==> src/rtl/fifo_ctrl.sv <==
// fifo_ctrl: pointer, occupancy and flag controller for a dual-port buffer memory.
// Turns push/pop requests into memory write/read strobes and addresses.
// Also tracks occupancy, reports full/empty/almost flags and sticky error flags,
// and raises data_valid in the cycle the memory's registered read data holds popped data.
module fifo_ctrl #(
   parameter int ADDR_WIDTH = 3,
   parameter int MEM_LENGTH = 1 << ADDR_WIDTH
) (
   input  logic                  clk,
   input  logic                  reset,
   input  logic                  push,
   input  logic                  pop,
   input  logic [ADDR_WIDTH:0]   af_threshold,
   input  logic [ADDR_WIDTH:0]   ae_threshold,
   output logic                  write,
   output logic                  read,
   output logic [ADDR_WIDTH-1:0] addressW,
   output logic [ADDR_WIDTH-1:0] addressR,
   output logic                  data_valid,
   output logic [ADDR_WIDTH:0]   count,
   output logic                  full,
   output logic                  empty,
   output logic                  almost_full,
   output logic                  almost_empty,
   output logic                  overflow_err,
   output logic                  underflow_err
);

   // Occupancy value that means every entry is in use.
   localparam logic [ADDR_WIDTH:0]   FULL_COUNT = (ADDR_WIDTH + 1)'(MEM_LENGTH);

   // Highest legal address; pointers wrap to zero after it.
   localparam logic [ADDR_WIDTH-1:0] LAST_ADDR  = ADDR_WIDTH'(MEM_LENGTH - 1);

   logic [ADDR_WIDTH-1:0] wr_ptr;
   logic [ADDR_WIDTH-1:0] rd_ptr;
   logic [ADDR_WIDTH-1:0] wr_ptr_next;
   logic [ADDR_WIDTH-1:0] rd_ptr_next;
   logic [ADDR_WIDTH:0]   count_next;
   logic                  push_ok;
   logic                  pop_ok;

   // Full and empty come from the occupancy counter.
   // Equal pointers cannot tell full apart from empty.
   assign full  = (count == FULL_COUNT);
   assign empty = (count == '0);

   // A request is accepted only when there is room or data for it.
   // When both requests arrive together, the full/empty checks decide
   // which one is dropped.
   assign push_ok = push & ~full;
   assign pop_ok  = pop & ~empty;

   // The strobes and addresses are combinational.
   // The memory samples them on the same edge that advances the pointers.
   assign write    = push_ok;
   assign read     = pop_ok;
   assign addressW = wr_ptr;
   assign addressR = rd_ptr;

   // The watermark flags follow the occupancy and the live threshold inputs.
   // They change in the same cycle as either one.
   assign almost_full  = (count >= af_threshold);
   assign almost_empty = (count <= ae_threshold);

   // Next pointer values: advance on an accepted request, wrapping after the last entry.
   always_comb begin
      wr_ptr_next = wr_ptr;
      rd_ptr_next = rd_ptr;
      if (push_ok) begin
         wr_ptr_next = (wr_ptr == LAST_ADDR) ? '0 : wr_ptr + 1'b1;
      end
      if (pop_ok) begin
         rd_ptr_next = (rd_ptr == LAST_ADDR) ? '0 : rd_ptr + 1'b1;
      end
   end

   // Next occupancy: a push alone adds one, a pop alone removes one, and both together cancel.
   // Acceptance gating keeps the count within 0..MEM_LENGTH.
   always_comb begin
      count_next = count;
      unique case ({push_ok, pop_ok})
         2'b10:   count_next = count + 1'b1;
         2'b01:   count_next = count - 1'b1;
         default: count_next = count;
      endcase
   end

   // Register the pointers and the occupancy.
   always_ff @(posedge clk or posedge reset) begin
      if (reset) begin
         wr_ptr <= '0;
         rd_ptr <= '0;
         count  <= '0;
      end else begin
         wr_ptr <= wr_ptr_next;
         rd_ptr <= rd_ptr_next;
         count  <= count_next;
      end
   end

   // data_valid trails an accepted pop by one cycle, matching the memory's registered read port.
   always_ff @(posedge clk or posedge reset) begin
      if (reset) begin
         data_valid <= 1'b0;
      end else begin
         data_valid <= pop_ok;
      end
   end

   // The error flags latch any rejected request and hold until reset.
   always_ff @(posedge clk or posedge reset) begin
      if (reset) begin
         overflow_err  <= 1'b0;
         underflow_err <= 1'b0;
      end else begin
         if (push & full) begin
            overflow_err <= 1'b1;
         end
         if (pop & empty) begin
            underflow_err <= 1'b1;
         end
      end
   end

endmodule
==> config.mk <==
export PLATFORM = asap7
export DESIGN_NAME = fifo_ctrl
export DESIGN_NICKNAME = d
export VERILOG_FILES = /design/src/rtl/fifo_ctrl.sv
export SDC_FILE = /design/constraint.sdc
export NUM_CORES = 1
export LEC_CHECK = 0
export ABC_AREA = 1
export BUFFER_PORTS_ARGS = -buffer_cell BUFx2_ASAP7_75t_R
export CAP_MARGIN = 40
export CORE_ASPECT_RATIO = 1.75
export CORE_MARGIN = 0.5
export CORE_UTILIZATION = 35
export CORNER = TC
export CTS_CLUSTER_DIAMETER = 25
export DETAILED_ROUTE_END_ITERATION = 7
export SLEW_MARGIN = 20
export SYNTH_ARGS = -nofsm -noshare
export SYNTH_HDL_FRONTEND = slang
export SYNTH_SLANG_ARGS = --single-unit
==> constraint.sdc <==
# times in ps, capacitances in fF
create_clock -name clk -period 409 [get_ports clk]
set_input_delay 40.9 -clock clk [delete_from_list [all_inputs] [get_ports clk]]
set_output_delay 40.9 -clock clk [all_outputs]
set_load 2 [all_outputs]
After elaboration in Yosys (flattened, before gate mapping)
Cells that the tools add are included.
W data, S select, Z words.
{"block": "word_totals", "out_inout_bits": 19, "regBits": 13}
{"block": "op_classes", "n_lt_le_gt_ge": 2, "add_sub_neg": 4, "muxes": 3, "bitwise": 6, "reduce_logical": 2, "eq_ne": 5}
{"cell": "$pmux W4 S2", "count": 1}
{"cell": "$add A3 B1 Y3 const B", "count": 2}
{"cell": "$eq A3 B3 Y1 const B", "count": 2}
{"cell": "$mux W3", "count": 2}
{"cell": "$add A4 B1 Y4 const B", "count": 1}
{"cell": "$and A1 B1 Y1", "count": 4}
{"cell": "$eq A4 B4 Y1 const B", "count": 1}
{"cell": "$ge A4 B4 Y1", "count": 1}
{"cell": "$le A4 B4 Y1", "count": 1}
{"cell": "$logic_not A4 Y1", "count": 1}
{"cell": "$sub A4 B1 Y4 const B", "count": 1}
{"cell": "$eq A2 B1 Y1 const B", "count": 1}
{"cell": "$eq A2 B2 Y1 const B", "count": 1}
{"cell": "$not A1 Y1", "count": 2}
{"cell": "$reduce_bool A2 Y1", "count": 1}

Longest topological paths before layout
Gate-level depths: netlist of run 1.
{"block": "depth", "ltp_word": 5, "depth_mapped": 11, "ltp_nobuf": 10}

Worst setup path after synthesis of run 1
OpenSTA, ideal clock, no wires.
{"block": "synth_path", "path_kind": "register -> register", "start": "reg count[1]", "end": "reg count[2]", "slack_ps": 69.5, "stages_incl_launch_ff": 11, "setup_ps": 21.9, "required_ps": 387.1, "arrival_time_ps": 317.6, "synth_period_minus_slack_ps": 339.5, "cell_sequence": "DFFASRHQNx1 > NAND2x2 > OAI21x1 > INVx3 > NAND2x1 > INVx1 > FAx1 > INVx1 > AOI21x1 > NOR3x1 > NOR2x1"}
{"block": "synth_via", "elab_chain_cells": 5, "elab_cells_between_ends": 12}
{"item": "start, declared", "line_no": "20", "source": "output logic [ADDR_WIDTH:0] count,"}
{"item": "start signal, assigned", "line_no": "98", "source": "count <= count_next;"}
{"item": "$logic_not A4 Y1 *", "line_no": "46", "source": "assign empty = (count == '0);"}
{"item": "$not A1 Y1 *", "line_no": "52", "source": "assign pop_ok = pop & ~empty;"}
{"item": "$and A1 B1 Y1 *", "line_no": "52"}
{"item": "via read", "line_no": "16", "source": "output logic read,"}
{"item": "$eq A2 B1 Y1 / $eq A2 B2 Y1 (equally long branches)", "line_no": "82", "source": "unique case ({push_ok, pop_ok})"}
{"item": "$pmux W4 S2 / $reduce_bool A2 Y1 (equally long branches)"}
Mark *: on every way through the listed nets, which the timed path passes. The rest lies on a longest branch.
A chain may end at the register's enable or synchronous reset.

Final worst setup path of run 1
{"block": "layout_path", "start": "reg count[3]", "end": "reg count[2]"}
{"block": "layout_via", "elab_chain_cells": 5, "elab_cells_between_ends": 10}
{"item": "$eq A4 B4 Y1 / $logic_not A4 Y1 (equally long branches)", "line_no": "45, 46"}
{"item": "$not A1 Y1 (on tied branches)", "line_no": "51, 52"}
{"item": "$and A1 B1 Y1 (on tied branches)", "line_no": "51, 52"}
{"item": "$eq A2 B1 Y1 / $eq A2 B2 Y1 (equally long branches)", "line_no": "82"}
{"item": "$pmux W4 S2 / $reduce_bool A2 Y1 (equally long branches)"}
Several ways; a longest one is shown, not always the timed one.

==> results.json, run 1 <==
{
  "cts_htree_levels": 1,
  "final_core_util_pct": 49.0,
  "insertion_delay_ps": 41,
  "rows": 29,
  "synth_cell_types": 25,
  "cts_setup_buffers": 0,
  "post_cts_resized": 0,
  "n_antenna_cell": 0,
  "post-synth-top-area-cell": "DFFASRHQNx1",
  "drive_gt1_share_pct": 36.7,
  "setup_viol": 0,
  "outcome": "finished, final reports clean",
  "worstSetupPathType": "reg -> reg",
  "remaining_drc_errors": 0,
  "period_needed_ps": 350,
  "die_area_um2": 50.5,
  "ir_drop_v": 0.00391,
  "drtAntennaViolNets": 0,
  "nets": 153,
  "die_h_um": 9.03,
  "synth_top_cell_area_share_pct": 38.2,
  "synth_seq_cells": 13,
  "vias": 917,
  "cts.reportedPaths.clkPinSlew_ps": 24,
  "clkSinkCount": 13,
  "wl_per_cell_um": 1.15,
  "cts_buffer_depth": 2,
  "cts_made_buffers": 3,
  "drtPass1Iterations": 2,
  "dpl-instance-area_um2": 17.1,
  "wl_m2_um": 70,
  "max_cap_viol_count": 0,
  "avgViaCountPerCell": 4.65,
  "avgSynthCellArea_um2": 0.137,
  "min_period_over_period_pct": 85.5,
  "yosysWarnings": 1,
  "track_usage_pct": 6.19,
  "io_pins": 31,
  "synthCells": 94,
  "cp-start-kind": "flop",
  "start_util_pct": 36.3,
  "end_kind": "flop",
  "gp_congestion": 0.500,
  "clock_skew_ps": 3.29,
  "die_width_um": 5.59,
  "min_path_type": "in -> reg",
  "required_ps": 432,
  "grt_overflow_total": 0,
  "grt_pass1_wl_um": 383,
  "tritoncts": "done",
  "grt_pass1_vias": 952,
  "route.m3.wl_um": 124,
  "syn_area_um2": 12.9,
  "relSlewSlack_pct": 64.4,
  "worst_pin_slew_ps": 114,
  "p_per_area_nw_per_um2": 15700,
  "core-area_um2": 35.5,
  "tns_ps": 0,
  "clock-root-buffer": "BUFx2",
  "dr_wl_m4_um": 17,
  "grt_max_degree": 14,
  "syn_to_final_growth_pct": 34.8,
  "fin_area_um2": 17.4,
  "slew_viol_final": 0,
  "p_leak_nw": 10.1,
  "hpwl_um": 186,
  "wl_um": 226,
  "seq_area_frac_synth_pct": 38.2,
  "cp.arrival_ps": 373,
  "rsz0062_at_grt": "no",
  "ys_top_cells_by_area": "DFFASRHQNx1, XOR2x2, OAI21x1",
  "drt_iter0_drc": 10,
  "fmax_mhz": 2860,
  "critPathMaxFanout": 8,
  "portBuffers": 30,
  "hold_viol_final": 0,
  "cts_hold_buf": 0
}
[critical path, cell delays in order (launching register included)]
cell and delay (ps):
DFFASRHQNx1 106, INVx5 17, NAND2x1 20, OAI21x1 35, NAND2x1 24, INVx1 15
FAx1 42, INVx1 21, AOI21x1 19, NOR3x1 16, NOR2x1 14
[metrics by stage]
step | hold slack [ps] | cells | setup slack (ps) | power, mW
2_1_floorplan | 46.5 | 106 | 69.5 | 0.221
3_3_place_gp | 67.3 | 193 | 67.7 | 0.252
3_5_place_dp | 67.8 | 193 | 58.7 | 0.254
4_1_cts | 17.5 | 197 | 57.6 | 0.276
5_1_grt | 16.4 | 197 | 41.4 | 0.285
6_report | 18.3 | 197 | 59.2 | 0.273
[Yosys cell counts]
library cell and instances:
AND2x2 1, AND3x1 1, AO21x1 3, AO22x1 1, AOI21x1 6, AOI221x1 1, AOI22x1 2, BUFx6f 2
DFFASRHQNx1 13, FAx1 1, INVx1 20, INVx2 1, INVx3 2, INVx5 1, NAND2x1 6, NAND2x2 2
NAND3x1 1, NOR2x1 8, NOR3x1 1, OAI21x1 8, OAI22x1 1, OR2x2 3, TIEHIx1 1, XOR2x1 2
XOR2x2 6
[cells in the final DEF (no fill, tap or decap), drive strengths merged, types with 2 or more instances in the layout]
cell / netlist / routed
NOR2: 8 / 8
OR2: 3 / 3
DFFASRHQN: 13 / 13
XOR2: 8 / 8
OAI21: 8 / 8
AOI22: 2 / 2
NAND2: 8 / 8
AO21: 3 / 3
AOI21: 6 / 6
INV: 24 / 24
TIEHI: 1 / 13
BUF: 2 / 35
[metal layers]
layer	up-vias	GRT usage (%)	share of wire, %
M7	-	0	0
M6	0	0	0
M5	0	3.31	6.2
M4	23	1.81	7.5
M3	47	12.9	55
M2	491	12.1	31
M1	356	-	-
[sequential cells by signal, summed over array words and instances (netlist names)]
name	cells
addressR	3
addressW	3
count	4
data_valid	1
overflow_err	1
underflow_err	1
[where the power goes]
group	leakage [nW]	internal (mW)	switching [mW]
sequential	2.37	0.0667	0.0260
clock	0.273	0.00993	0.0120
combinational	7.48	0.0721	0.0858
total	10.1	0.149	0.124
[final timing paths]
check / cells past startpoint / end / start / slack, ps
max in group asynchronous: 2 / count[2]$_DFFE_PP0P_ / reset / 363
setup / recovery: 10 / count[2]$_DFFE_PP0P_ / count[3]$_DFFE_PP0P_ / 59
setup reg to reg: 10 / count[2]$_DFFE_PP0P_ / count[3]$_DFFE_PP0P_ / 59
hold / removal: 2 / underflow_err$_DFFE_PP0P_ / pop / 18
min in group asynchronous: 2 / addressR[0]$_DFFE_PP0P_ / reset / 22
hold reg to reg: 2 / underflow_err$_DFFE_PP0P_ / underflow_err$_DFFE_PP0P_ / 67
[logic make-up (layout without fill, tap and decap cells)]
group	after synthesis	in the layout	share of synthesized area, %
AO/OA/AOI/OAI	22	22	20.7
buffers and inverters	26	59	11.4
XOR/XNOR	8	8	10.2
adder cells (fa/ha/maj)	1	1	1.58
flip-flops	13	13	38.2
other	1	13	0.339
AND/OR/NAND/NOR	23	23	17.6
[area by class of cell]
class | instances | area, µm²
fillers | 221 | 18.1
multi-input cells | 54 | 6.46
well taps | 58 | 1.69
inverters | 24 | 1.18
flip-flops and latches | 13 | 4.93
tie cells | 13 | 0.569
repair buffers | 31 | 2.27
clock buffers | 4 | 0.292
(Power assumes the default switching activity.)
==> run 2, diff against run 1 <==
Settings changed: CORE_UTILIZATION 35 to 42, PLACE_DENSITY set to 0.68.
==> run 2 against run 1 <==
Net effect:
- worst hold slack better by 1.0 ps
- cell count down 2.0%
- critical path depth unchanged
- die area down 14%
- via count down 1.1%
- cell area down 0.67%
- non-clock buffer count unchanged
- largest cell class unchanged
- combinational power about the same
==> results.json, run 2 (synthesis results as in run 1) <==
{
  "die_area_um2": 43.2,
  "gp_congestion": 0.502,
  "die_width_um": 5.19,
  "grt_overflow_total": 0,
  "fillers": 188,
  "worst_pin_slew_ps": 110,
  "cp.arrival_ps": 370,
  "avgViaCountPerCell": 4.70,
  "tritoncts": "done",
  "p_comb_share_pct": 57.9,
  "register_area_um2": 4.93,
  "final_common_cell": "BUFx2",
  "hpwl_um": 180,
  "dp_cells": 189,
  "cp_cell_sequence": "INVx5 > NAND2x1 > OAI21x1 > NAND2x1 > INVx1 > FAx1 > INVx1 > AOI21x1 > NOR3x1 > NOR2x1",
  "tns_ps": 0,
  "drive_gt1_share_pct": 36.7,
  "rsz0062_at_grt": "no",
  "dp_slack_ps": 60.0,
  "wl_um": 210,
  "p_seq_share_pct": 34.1,
  "required_ps": 432,
  "relSlewSlack_pct": 65.7,
  "clkSinkCount": 13,
  "setup_ws_ps": 62.7,
  "drt_iter0_drc": 16,
  "min_period_over_period_pct": 84.7,
  "nets": 153,
  "cp-start-kind": "flop",
  "grt_max_degree": 14,
  "worstHoldStart": "pop",
  "portBuffers": 30,
  "final_cell_mix": "BUFx2, INVx1, DFFASRHQNx1, TIEHIx1",
  "post_cts_resized": 0,
  "clock-root-buffer": "BUFx2",
  "slowest_delay_ps": 105,
  "p_per_area_nw_per_um2": 15700,
  "io_pins": 31,
  "cts_buffer_depth": 2,
  "die_h_um": 8.33,
  "slowest_stage": "DFFASRHQNx1",
  "fmax_mhz": 2890,
  "hold_viol_final": 0,
  "track_usage_pct": 6.59,
  "slew_viol_final": 0,
  "core-area_um2": 29.9,
  "cts_setup_buffers": 0,
  "cts_made_buffers": 3,
  "r2r-start": "count[3]$_DFFE_PP0P_",
  "insertion_delay_ps": 41,
  "period_needed_ps": 346,
  "drtAntennaViolNets": 0,
  "cts_hold_buf": 0,
  "total_power_mw": 0.272,
  "regMostFlops": "count",
  "startpoint": "count[3]$_DFFE_PP0P_",
  "max_cap_viol_count": 0,
  "pwr-share-clk_pct": 8.0,
  "clock_skew_ps": 2.77,
  "remaining_drc_errors": 0,
  "n_antenna_cell": 0,
  "multi_input_area_um2": 6.46,
  "min_path_type": "in -> reg",
  "syn_to_final_growth_pct": 33.9,
  "largest_reg_flops": 4,
  "wl_per_cell_um": 1.09,
  "critPathMaxFanout": 8,
  "crit_family": "flip-flops",
  "grt_pass1_wl_um": 366,
  "rows": 27,
  "setup_viol": 0,
  "vias": 907,
  "final_cells": 193,
  "p_int_mw": 0.149,
  "net-switching-power_mw": 0.123,
  "worstSetupPathType": "reg -> reg",
  "cts.reportedPaths.clkPinSlew_ps": 24,
  "ir_drop_v": 0.00345,
  "reg2reg_slack_ps": 63,
  "p_leak_nw": 10.1,
  "grt_pass1_vias": 931,
  "swShare_pct": 45.3,
  "crit_buf_inv": 3,
  "cts_htree_levels": 1,
  "final_core_util_pct": 57.7,
  "end_kind": "flop",
  "outcome": "finished, final reports clean",
  "start_util_pct": 43.1,
  "drtPass1Iterations": 2
}
-- run 2: cell counts in the layout (fill, tap and decap cells not counted) --
Identical to the previous run, type by type.
-- run 2: through the flow --
stage                     hold WS, ps  cell area (µm²)
after CTS                        18.8             17.3
after global routing             18.8             17.3
after global placement           67.3             17.0
after floorplan                  46.5             13.4
after detailed placement         67.8             17.0
final                            19.3             17.3
-- run 2: worst paths after layout --
path                                        endpoint  depth (start not counted)
max                             count[2]$_DFFE_PP0P_                         10
min                        underflow_err$_DFFE_PP0P_                          2
max reg2reg                     count[2]$_DFFE_PP0P_                         10
min reg2reg                 overflow_err$_DFFE_PP0P_                          2
max in group asynchronous       count[3]$_DFFE_PP0P_                          2
min in group asynchronous    addressW[2]$_DFFE_PP0P_                          2
-- run 2: routing by layer --
metal / global-route usage (%) / part of all wire [%] / wire (µm) / vias up
M5: 3.24 / 6.2 / 13 / 0
M3: 14.3 / 52 / 110 / 47
M1: - / - / - / 357
M6: 0 / 0 / 0 / 0
M4: 1.46 / 5.7 / 12 / 22
M7: 0 / 0 / 0 / -
M2: 12.9 / 35 / 74 / 481
-- run 2: power by group through the flow --
stage	Clock [mW]	Sequential [mW]	Combinational, mW
final	0.0217	0.0927	0.157
after detailed placement	0	0.0945	0.159
after global routing	0.0230	0.0947	0.166
after CTS	0.0222	0.0931	0.159
after floorplan	0	0.0820	0.139
after global placement	0	0.0940	0.157
-- run 2: area by class of cell --
class	instances	share of cell area [%]
tie cells	13	3.29
multi-input cells	54	37.4
well taps	54	9.11
repair buffers	31	13.2
inverters	24	6.84
flip-flops and latches	13	28.5
clock buffers	4	1.69
==> run 3, diff against run 2 <==
Settings changed: PLACE_DENSITY 0.68 to 0.71.
Clock period 409 ps to 290 ps, I/O delays scaled along.
==> run 3 against run 2 <==
Net effect:
- highest routed layer unchanged
- critical endpoint unchanged
- global-route usage grew 0.92 points
- sequential power is 23% higher
- first-iteration DRC count down 94%
- die area is the same
- combinational power up 76%
- core utilization grew 4.9 points
==> results.json, run 3 (synthesis results as in run 1) <==
{
  "insertion_delay_ps": 42,
  "dp_slack_ps": 0.879,
  "wl_per_cell_um": 1.15,
  "clock_skew_ps": 3.46,
  "final_common_cell": "BUFx2",
  "setup_viol": 0,
  "vias": 975,
  "rows": 27,
  "max_cap_viol_count": 0,
  "min_period_over_period_pct": 96.5,
  "relSlewSlack_pct": 65.1,
  "p_per_area_nw_per_um2": 22500,
  "grt_pass1_wl_um": 402,
  "fmax_mhz": 3570,
  "n_antenna_cell": 0,
  "worst_pin_slew_ps": 112,
  "dr_wl_m4_um": 13,
  "cts_made_buffers": 3,
  "drt_iter0_drc": 1,
  "drtPass1Iterations": 2,
  "wl_m2_um": 78,
  "grt_max_degree": 14,
  "hold_viol_final": 0,
  "die_h_um": 8.33,
  "end_kind": "flop",
  "cp-start-kind": "flop",
  "drive_gt1_share_pct": 43.9,
  "nets": 169,
  "remaining_drc_errors": 0,
  "ir_drop_v": 0.00402,
  "cp.arrival_ps": 308,
  "slew_viol_final": 0,
  "fillers": 194,
  "track_usage_pct": 7.51,
  "cts.reportedPaths.clkPinSlew_ps": 25,
  "core-area_um2": 29.9,
  "clkSinkCount": 13,
  "drtAntennaViolNets": 0,
  "largest_reg_flops": 4,
  "cts_htree_levels": 1,
  "required_ps": 318,
  "avgViaCountPerCell": 4.67,
  "hpwl_um": 192,
  "start_util_pct": 43.1,
  "setup_ws_ps": 10.2,
  "p_leak_nw": 12.1,
  "final_core_util_pct": 62.7,
  "route.m3.wl_um": 132,
  "worstSetupPathType": "reg -> reg",
  "clock-root-buffer": "BUFx2",
  "portBuffers": 30,
  "gp_congestion": 0.492,
  "die_area_um2": 43.2,
  "regMostFlops": "count",
  "cts_buffer_depth": 2,
  "syn_to_final_growth_pct": 45.3,
  "io_pins": 31,
  "die_width_um": 5.19,
  "final_cell_mix": "BUFx2, INVx1, BUFx3",
  "min_path_type": "in -> reg",
  "tritoncts": "done",
  "grt_overflow_total": 0,
  "period_needed_ps": 280,
  "critPathMaxFanout": 3,
  "wl_um": 240,
  "grt_pass1_vias": 1004,
  "outcome": "finished, final reports clean"
}
run 3: changes by cell type in the layout (fill, tap and decap cells not counted), sizes merged:
cell  change
BUF      +16
run 3: report_power, final:
part           total (mW)  leakage (nW)  internal (mW)  switching [mW]
combinational       0.276          9.44          0.131           0.145
sequential          0.114          2.37         0.0939          0.0201
clock              0.0314         0.273         0.0140          0.0173
total               0.421          12.1          0.239           0.183
run 3: per-layer routing:
layer	up-vias	part of all wire, %	GRT usage (%)
M7	-	0	0
M1	388	-	-
M5	0	6.3	4.35
M2	512	33	14.1
M3	51	55	15.9
M4	24	5.4	2.25
M6	0	0	0
run 3: per-stage QoR:
stage                     hold WS [ps]  std cells  power (mW)  TNS [ps]  instance area [µm²]
after detailed placement          56.6        195       0.371         0                 17.5
after floorplan                   34.6        106       0.311     -68.7                 13.4
final                             6.84        209       0.421         0                 18.7
after CTS                         5.97        199       0.402         0                 17.8
after global routing              4.99        209       0.440     -4.39                 18.7
after global placement            55.8        195       0.367         0                 17.5
run 3: repair_timing:
item | CTS | global route
resized for setup | 0 | 1
hold buffers | 0 | 0
setup buffers | 0 | 10
setup endpoints to repair | 0 | 2
run 3: area by class of cell:
type / instances / area (µm²) / area share [%]
clock buffer: 4 / 0.292 / 1.56
inverter: 24 / 1.20 / 6.38
multi-input combinational: 54 / 6.46 / 34.4
sequential: 13 / 4.93 / 26.3
tap: 54 / 1.57 / 8.40
tie: 13 / 0.569 / 3.03
timing repair buffer: 47 / 3.73 / 19.9
run 3: final timing paths:
check,from,endpoint,slack [ps],cells past startpoint
hold / removal,pop,underflow_err$_DFFE_PP0P_,7,2
hold reg to reg,overflow_err$_DFFE_PP0P_,overflow_err$_DFFE_PP0P_,68,2
setup / recovery,count[3]$_DFFE_PP0P_,count[2]$_DFFE_PP0P_,10,11
max in group asynchronous,reset,addressR[1]$_DFFE_PP0P_,257,2
setup reg to reg,count[3]$_DFFE_PP0P_,count[2]$_DFFE_PP0P_,10,11
min in group asynchronous,reset,count[3]$_DFFE_PP0P_,8,2
run 3: worst max-delay path, stage by stage, from the launching register on:
cell         delay [ps]
DFFASRHQNx1          62
BUFx6f               23
INVx5                 8
NAND2x1              16
OAI21x1              17
NAND2x1              18
INVx2                11
FAx1                 43
AOI21x1              27
INVx1                16
AOI21x1              12
NOR2x1               12
